[src/rtl/pow2_serial.sv]
// Iterative 2^k / low-fill mask generator: one shift per clock, valid/ready on both sides.
// Rebuilds magnitudes and normalisation masks from a bit index.
module pow2_serial #(
  parameter int WIDTH = 32,
  parameter int IDX_W = 5
) (
  input  logic             clk,
  input  logic             rst,
  input  logic             in_valid,
  output logic             in_ready,
  input  logic [IDX_W-1:0] k,
  input  logic             mode,
  output logic             out_valid,
  input  logic             out_ready,
  output logic [WIDTH-1:0] result
);

  localparam logic [IDX_W-1:0] K_MAX = IDX_W'(WIDTH - 1);

  typedef enum logic [1:0] {IDLE, SHIFT, DONE} state_t;

  state_t           state_reg, state_next;
  logic [WIDTH-1:0] acc_reg, acc_next, acc_shifted;
  logic [IDX_W-1:0] cnt_reg, cnt_next, k_sat;
  logic             mode_reg, mode_next;

  // Compared as int so the range check stays well-formed when WIDTH is a power of two.
  always_comb begin
    k_sat = k;
    if (int'(k) > WIDTH - 1) begin
      k_sat = K_MAX;
    end
  end

  // Shift by one position; the vacated LSB takes the latched mode bit (0: power, 1: mask).
  generate
    for (genvar gi = 0; gi < WIDTH; gi++) begin : g_shift
      if (gi == 0) begin : g_lsb
        assign acc_shifted[gi] = mode_reg;
      end else begin : g_upper
        assign acc_shifted[gi] = acc_reg[gi-1];
      end
    end
  endgenerate

  always_comb begin
    state_next = state_reg;
    acc_next   = acc_reg;
    cnt_next   = cnt_reg;
    mode_next  = mode_reg;
    case (state_reg)
      IDLE: begin
        if (in_valid) begin
          mode_next  = mode;
          acc_next   = WIDTH'(1);
          cnt_next   = k_sat;
          state_next = (k_sat == '0) ? DONE : SHIFT;
        end
      end
      SHIFT: begin
        acc_next = acc_shifted;
        cnt_next = cnt_reg - 1'b1;
        if (cnt_reg == IDX_W'(1)) begin
          state_next = DONE;
        end
      end
      DONE: begin
        if (out_ready) begin
          state_next = IDLE;
        end
      end
      default: state_next = IDLE;
    endcase
  end

  always_ff @(posedge clk) begin
    if (rst) begin
      state_reg <= IDLE;
      acc_reg   <= '0;
      cnt_reg   <= '0;
      mode_reg  <= 1'b0;
    end else begin
      state_reg <= state_next;
      acc_reg   <= acc_next;
      cnt_reg   <= cnt_next;
      mode_reg  <= mode_next;
    end
  end

  // Outputs are masked by rst so nothing leaks out while reset is held.
  assign in_ready  = (state_reg == IDLE) && !rst;
  assign out_valid = (state_reg == DONE) && !rst;
  assign result    = out_valid ? acc_reg : '0;

endmodule

[config.mk]
export PLATFORM = ihp-sg13g2
export DESIGN_NAME = pow2_serial
export DESIGN_NICKNAME = d
export VERILOG_FILES = /design/src/rtl/pow2_serial.sv
export SDC_FILE = /design/constraint.sdc
export NUM_CORES = 1
export LEC_CHECK = 0
export BUFFER_PORTS_ARGS = -buffer_cell sg13g2_buf_2
export CORE_MARGIN = 35
export CORE_UTILIZATION = 35
export CTS_BUF_LIST = sg13g2_buf_16
export DETAILED_ROUTE_END_ITERATION = 8
export PLACE_DENSITY_LB_ADDON = 0.08
export RECOVER_POWER = 50
export SLEW_MARGIN = 20
export SYNTH_ARGS = -nofsm -noshare
export SYNTH_HDL_FRONTEND = slang
export SYNTH_SLANG_ARGS = --single-unit
[constraint.sdc]
create_clock -name clk -period 1.9 [get_ports clk]
set_input_delay 0.285 -clock clk [delete_from_list [all_inputs] [get_ports clk]]
set_output_delay 0.285 -clock clk [all_outputs]
set_load 0.02 [all_outputs]
==> results of run 1 <==
==> power by group <==
group	internal, mW	switching [mW]
Sequential	1.18	0.0163
Combinational	0.0539	0.105
Clock	0.687	0.269
==> routing by layer <==
layer / GRT usage, % / wire length, um
Metal2: 8.82 / 4080
Metal4: 0 / 2
Metal5: 0 / 0
Metal3: 5.66 / 3240
==> kinds of logic after synthesis <==
kind of cell | after synthesis
other cells | 1
compound gates | 50
mux | 1
xor+xnor | 1
simple gates | 97
buf+inv | 22
flops | 40
==> how the worst max path moves through the flow <==
| stage | startpoint | endpoint | cells past startpoint | slack (ns) |
|---|---|---|---|---|
| after global routing | state_reg[0] | result[4] | 6 | 0.17 |
| final | state_reg[0] | result[14] | 6 | 0.37 |
| after floorplan | state_reg[0] | result[22] | 5 | 0.81 |
| after CTS | state_reg[0] | result[4] | 6 | 0.35 |
| after detailed placement | rst | result[4] | 6 | 0.54 |
| after global placement | state_reg[0] | result[13] | 6 | 0.56 |
==> cell usage after synthesis (4+ instances only) <==
master,count
dfrbpq_1,40
nor2_1,37
a22oi_1,33
and2_1,33
a21oi_1,9
nor3_1,9
o21ai_1,8
buf_8,7
nor2b_1,6
buf_1,5
buf_2,4
inv_1,4
nand2_1,4
==> cell type report <==
cell class | instances | area (um2) | area share, %
multi-input combinational | 149 | 1360 | 29.6
timing repair buffer | 66 | 546 | 11.9
sequential | 40 | 1960 | 42.7
inverter | 4 | 21.8 | 0.475
clock buffer | 9 | 408 | 8.90
tie | 40 | 290 | 6.33
==> worst reg2reg max path, delay by kind of cell (launching register included) <==
family	cells	stage delay [ns]
buf+inv	3	0.54
compound gates	1	0.11
flops	1	0.17
simple gates	2	0.38
==> through the flow <==
stage          instance area [um2]  utilization (%)
3_3_place_gp                  4200             42.0
3_5_place_dp                  4200             42.0
6_report                      4580             45.8
4_1_cts                       4610             46.1
2_1_floorplan                 3930                -
5_1_grt                       4580             45.8
==> impl_metrics.yaml, run 1 <==
job:
  max_cap_viol_count: 0
sta:
  maxSlewHeadroom_pct: 86.5
  tns_ns: 0
  setup_viol: 0
  holdWs_ns: 0.304
  final_hold_viol_count: 0
  fin_crit_ns: 1.53
  worstMarginPinSlew_ns: 0.339
  final-max-slew-violation-count: 0
  rsz0062_at_grt: "false"
  drv_fanout: 0
  min_period_over_period_pct: 80.7
  finClkSkew_ns: 0.00455
  fmax_mhz: 652
  setup_ws_ns: 0.366
clock_network:
  cts-root-buf: "buf_16"
  clk_latency_ns: 0.16
  cts_max_level: 3
  cts_setup_buffers: 0
  ctsHoldBuffers: 0
  cts_resized: 0
  cts.clk_slew.worst_paths_ns: 0.02
  cts_made_buffers: 9
  cts_tree: "done"
  cts_sinks: 40
  cts_buffer_depth: 2
global_route:
  grt_max_degree: 9
  track_usage_pct: 3.54
  overflow: 0
  antenna_found_initial: 0
  first_global_vias: 1769
  grt_pass1_wl_mm: 11.5
setup_path:
  cp_data_arrival_time_ns: 1.25
  path_max_fanout: 8
  startpoint_type: "register"
  endpoint_kind: "output port"
  cpPeakStageDelay_ns: 0.20
  r2r_end: "acc_reg[25]"
  criticalPathCategory: "reg2out"
  ff2ff_path_depth: 6
  crit_slowest_cell: "dfrbpq_1"
  r2r-start: "state_reg[1]"
  worst-path-buf-inv: 3
  r2r_slack_ns: 0.58
  worstPathRequired_ns: 1.62
  cp_common_cell: "buf_1"
  crit_chain: "nand2b_1 > nor2_2 > buf_1 > buf_1 > and2_1 > buf_2"
  worst_path_dominant_cell_family: "simple AND/OR/NAND/NOR gates"
floorplanning:
  dieHeight_um: 172
  die-area_um2: 29600
  row_count: 26
  io_pins: 44
  die_w_um: 172
  tap_cells: 0
  initial_core_util_pct: 36.5
  core_area_um2: 10000
synthesis:
  synth_xor_area_share_pct: 0.398
  synth_mux_area_share_pct: 0.497
  ys_seq_area_share_pct: 53.7
  synthSimpleGateAreaFrac_pct: 22.4
  synth_top_area_share_pct: 53.7
  synth_area_per_cell_um2: 17.2
  synth_comb_area_leader: "simple AND/OR/NAND/NOR gates"
  ys_warn_count: 1
  synth_seq_cells: 40
  netlist_area_um2: 3650
  synth_top_area_cell: "dfrbpq_1"
  ys.flop_type: "dfrbpq_1"
  synth_cell_type_count: 24
  synth_area_leaders: "dfrbpq_1 (54%), a22oi_1 (9.8%), and2_1 (8.2%)"
  synthCells: 212
  synth_compound_area_share_pct: 14.0
routing:
  post_drt_wl_per_cell_um: 23.8
  via_count: 1593
  via_per_inst: 5.17
  drt_iter0_drc: 39
  antenna_left: 0
  drc: 0
  drt_wl_total_mm: 7.32
  first_pass_iters: 4
layout:
  areaGrowthSynthToFinish_pct: 25.6
  finalNonFillerCells: 308
  fin_nets: 320
  final_cell_mix: "dfrbpq_1 (40), tiehi (40), nor2_1 (37), buf_2 (37)"
  nFillCells: 622
  drive_gt1_share_pct: 15.3
  diodes: 0
  largest_register_ffs: 32
placement:
  place.gp.congestion: 0.507
  post-dp-hpwl_mm: 5.86
  dp.cells: 299
  io_buffers: 43
  place_ws_ns: 0.536
outcome:
  outcome: "completed"
worst_hold_path:
  hold_depth: 2
  min_from: "acc_reg[0]"
  hold_class: "reg2reg"
  hold-path-endpoint: "acc_reg[0]"
pwr:
  ir_drop_mv: 4.64
  powerDensity_nw_per_um2: 503
  p_leak_nw: 359
  total_power_mw: 2.31
Note: power is estimated with default switching activity, not from simulation.
==> run 2: changes to the inputs <==
==> constraint.sdc (replaced) <==
create_clock -name clk -period 1.3 [get_ports clk]
set_input_delay 0.195 -clock clk [delete_from_list [all_inputs] [get_ports clk]]
set_output_delay 0.195 -clock clk [all_outputs]
set_load 0.02 [all_outputs]
==> run 2 against run 1 <==
Via count is 2.4% higher. Die area is the same. Clock skew shrank 0.0032 ns. Highest routed layer unchanged. Worst hold slack worse by 0.093 ns. Power is 46% higher. Combinational power increased by 50%. Register-to-register slack lost 0.37 ns.
==> impl_metrics.yaml, run 2 (same netlist as run 1, synthesis figures left out) <==
setup_path:
  path_max_fanout: 6
  cp_data_arrival_time_ns: 1.00
  crit_chain: "nand2b_2 > nor2_2 > buf_8 > buf_2 > and2_1 > buf_2"
  criticalPathCategory: "reg2out"
  cp_common_cell: "buf_2"
  cpPeakStageDelay_ns: 0.20
  endpoint_kind: "output port"
  worstPathRequired_ns: 1.11
  crit_slowest_cell: "dfrbpq_1"
  startpoint_type: "register"
global_route:
  first_global_vias: 1736
  track_usage_pct: 3.51
  grt_pass1_wl_mm: 11.3
  grt_max_degree: 9
  antenna_found_initial: 0
  overflow: 0
floorplanning:
  row_count: 26
  die-area_um2: 29600
  io_pins: 44
  dieHeight_um: 172
  die_w_um: 172
  initial_core_util_pct: 36.5
  core_area_um2: 10000
  tap_cells: 0
layout:
  fin_nets: 324
  diodes: 0
  layout_commonest_cell: "buf_2"
  final_cell_mix: "buf_2 (44), dfrbpq_1 (40), tiehi (40)"
  areaGrowthSynthToFinish_pct: 27.8
  largest_register_ffs: 32
  drive_gt1_share_pct: 18.3
sta:
  rsz0062_at_grt: "false"
  tns_ns: 0
  fin_crit_ns: 1.20
  fmax_mhz: 837
  min_period_over_period_pct: 91.9
  final_hold_viol_count: 0
  worstMarginPinSlew_ns: 0.205
  drv_fanout: 0
  setup_viol: 0
  finClkSkew_ns: 0.00130
  final-max-slew-violation-count: 0
  maxSlewHeadroom_pct: 91.8
routing:
  drc: 0
  antenna_left: 0
  wl_metal4_um: 50
  wl_metal3_mm: 3.19
  first_pass_iters: 4
  drt_iter0_drc: 77
  drt_wl_total_mm: 7.27
  via_count: 1631
  via_per_inst: 5.23
  post_drt_wl_per_cell_um: 23.3
  drt-metal2-wl_mm: 4.02
clock_network:
  cts.clk_slew.worst_paths_ns: 0.02
  cts_max_level: 3
  cts-root-buf: "buf_16"
  cts_tree: "done"
  clk_latency_ns: 0.16
  cts_sinks: 40
  cts_buffer_depth: 2
  cts_made_buffers: 9
  ctsHoldBuffers: 0
placement:
  post-dp-hpwl_mm: 5.89
  place.gp.congestion: 0.506
  io_buffers: 43
outcome:
  outcome: "completed"
pwr:
  total_power_mw: 3.37
  ir_drop_mv: 11.4
  p_leak_nw: 352
  powerDensity_nw_per_um2: 722
job:
  max_cap_viol_count: 0
worst_hold_path:
  hold_class: "in2reg"
-- run 2: changes by cell type in the layout (fill, tap and decap cells not counted) --
cell / change
buf_2: +7
buf_1: -5
buf_8: +2
nand2b_1: -1
nand2b_2: +1
-- run 2: final cells by class --
type / instances / area [um2]
tie: 40 / 290
inverter: 4 / 21.8
sequential: 40 / 1960
multi-input combinational: 149 / 1360
clock buffer: 9 / 408
fill: 634 / 5340
timing repair buffer: 70 / 621
-- run 2: final timing paths --
| path | start | end | slack (ns) | cells after the start |
|---|---|---|---|---|
| setup / recovery | state_reg[0] | result[27] | 0.10 | 6 |
| hold / removal | mode | mode_reg | 0.21 | 3 |
| setup reg to reg | state_reg[1] | acc_reg[24] | 0.21 | 6 |
| hold reg to reg | cnt_reg[3] | cnt_reg[3] | 0.30 | 2 |
-- run 2: metrics by stage --
stage	utilization, %	cell area, um2	setup WS (ns)	std cells	hold slack, ns
finish	46.6	4660	0.105	312	0.211
global route	46.6	4660	0.00289	312	0.215
CTS	46.5	4650	0.0592	312	0.203
detailed placement	42.1	4210	0.183	301	0.298
global placement	42.1	4210	0.176	301	0.295
floorplan	-	3930	0.301	251	0.279
-- run 2: worst max-delay path, delay by kind of cell, from the launching register on --
kind,cells,cell delay [ns]
simple gates,3,0.34
buf+inv,3,0.30
flops,1,0.20
-- run 2: power breakdown --
part / switching (mW) / internal, mW
Combinational: 0.152 / 0.0867
Clock: 0.383 / 1.00
Sequential: 0.0243 / 1.72
Total: 0.560 / 2.81
-- run 2: metal layers --
metal | vias up | track usage (%) | part of all wire [%]
Metal5 | - | 0 | 0
Metal4 | 0 | 0 | 0.69
Metal3 | 19 | 5.30 | 44
Metal2 | 693 | 9.15 | 55
Metal1 | 919 | - | -
-- run 2: what timing repair did --
| action | CTS | global route |
|---|---|---|
| setup buffers | 2 | 0 |
| setup endpoints to repair | 8 | 18 |
| pin swaps | 1 | 1 |
| resized for setup | 0 | 3 |
==> run 3: changes to the inputs <==
==> constraint.sdc (replaced) <==
create_clock -name clk -period 1.15 [get_ports clk]
set_input_delay 0.1725 -clock clk [delete_from_list [all_inputs] [get_ports clk]]
set_output_delay 0.1725 -clock clk [all_outputs]
set_load 0.02 [all_outputs]
==> run 3 against run 2 <==
Power is 14% higher. Non-clock buffer count up 3. Critical path depth stayed put.
==> impl_metrics.yaml, run 3 (same netlist as run 1, synthesis figures left out) <==
clock_network:
  cts_sinks: 40
  cts_buffer_depth: 2
  clk_latency_ns: 0.16
  ctsHoldBuffers: 0
  cts_max_level: 3
  cts.clk_slew.worst_paths_ns: 0.02
  cts_tree: "done"
  cts-root-buf: "buf_16"
  cts_made_buffers: 9
floorplanning:
  die-area_um2: 29600
  tap_cells: 0
  io_pins: 44
  dieHeight_um: 172
  initial_core_util_pct: 36.5
  die_w_um: 172
  row_count: 26
  core_area_um2: 10000
routing:
  antenna_left: 0
  post_drt_wl_per_cell_um: 23.8
  via_per_inst: 5.28
  drc: 0
  via_count: 1662
  first_pass_iters: 4
  drt_iter0_drc: 57
  drt_wl_total_mm: 7.49
sta:
  final-max-slew-violation-count: 0
  setup_viol: 0
  tns_ns: 0
  final_hold_viol_count: 0
  fin_crit_ns: 1.08
  drv_fanout: 0
  finClkSkew_ns: 0.00250
  min_period_over_period_pct: 94.2
  rsz0062_at_grt: "false"
  maxSlewHeadroom_pct: 90.0
  setup_ws_ns: 0.0664
  worstMarginPinSlew_ns: 0.250
  fmax_mhz: 923
global_route:
  overflow: 0
  grt_pass1_wl_mm: 11.4
  first_global_vias: 1776
  track_usage_pct: 3.56
  antenna_found_initial: 0
  grt_max_degree: 9
layout:
  nFillCells: 596
  fin_nets: 327
  areaGrowthSynthToFinish_pct: 33.4
  final_cell_mix: "tiehi (40), buf_2 (40), dfrbpq_1 (39)"
  largest_register_ffs: 32
  drive_gt1_share_pct: 21.0
  diodes: 0
setup_path:
  crit_slowest_cell: "dfrbpq_2"
  worst_path_dominant_cell_family: "simple AND/OR/NAND/NOR gates"
  endpoint_kind: "output port"
  cp_data_arrival_time_ns: 0.91
  worstPathRequired_ns: 0.98
  criticalPathCategory: "reg2out"
  cp_common_cell: "buf_8"
  path_max_fanout: 6
  crit_chain: "nand2b_2 > nor2_2 > buf_8 > buf_4 > and2_1 > buf_8"
  cpPeakStageDelay_ns: 0.19
  worst-path-buf-inv: 3
  startpoint_type: "register"
pwr:
  powerDensity_nw_per_um2: 792
  p_leak_nw: 352
  ir_drop_mv: 5.84
placement:
  place.gp.congestion: 0.507
  io_buffers: 43
  post-dp-hpwl_mm: 5.99
  place_ws_ns: 0.0596
outcome:
  outcome: "completed"
job:
  max_cap_viol_count: 0
worst_hold_path:
  hold_class: "in2reg"
run 3: changes by cell type in the layout (fill, tap and decap cells not counted):
cell / change
buf_4: +1
buf_2: -4
dfrbpq_2: +1
dfrbpq_1: -1
buf_1: -5
buf_8: +11
run 3: timing repair:
action / 4_1_cts / 5_1_grt
endpoints found under the setup margin: 28 / 18
setup buffers: 3 / 0
gates cloned: 0 / 0
gates resized for setup: 7 / 9
pin swaps: 1 / 3
run 3: metrics by stage:
| stage | utilization (%) | cells | cell area, um2 | hold slack, ns | total power, mW |
|---|---|---|---|---|---|
| CTS | 48.1 | 315 | 4810 | 0.186 | 3.90 |
| global route | 48.7 | 315 | 4870 | 0.185 | 3.99 |
| floorplan | - | 251 | 3930 | 0.278 | 2.23 |
| finish | 48.7 | 315 | 4870 | 0.193 | 3.86 |
| detailed placement | 43.2 | 303 | 4320 | 0.305 | 2.31 |
| global placement | 43.2 | 303 | 4320 | 0.303 | 2.31 |
run 3: worst paths after layout:
path	slack, ns	depth (start not counted)	to	from
setup reg to reg	0.14	5	acc_reg[8]	state_reg[0]
hold reg to reg	0.31	2	mode_reg	mode_reg
hold / removal	0.19	3	mode_reg	mode
setup / recovery	0.07	6	result[3]	state_reg[0]
run 3: area by class of cell:
type	count	area, um2	area share (%)
multi-input cells	149	1360	28.0
inverters	4	21.8	0.447
repair buffers	73	822	16.9
flip-flops and latches	40	1960	40.3
clock buffers	9	408	8.39
tie cells	40	290	5.96
run 3: report_power, final:
| group | total, mW | switching [mW] | internal, mW |
|---|---|---|---|
| Combinational | 0.328 | 0.187 | 0.141 |
| Clock | 1.56 | 0.427 | 1.13 |
| Sequential | 1.97 | 0.0239 | 1.94 |
| Total | 3.86 | 0.638 | 3.22 |
run 3: layer usage:
layer	global-route usage [%]	wire length, um	part of all wire (%)
Metal5	0	0	0
Metal4	0	44	0.59
Metal3	5.44	3200	43
Metal2	9.20	4250	57
run 3: worst min-delay path, stage by stage:
cell     delay, ns
buf_2         0.06
nand2_1       0.03
a21oi_1       0.05
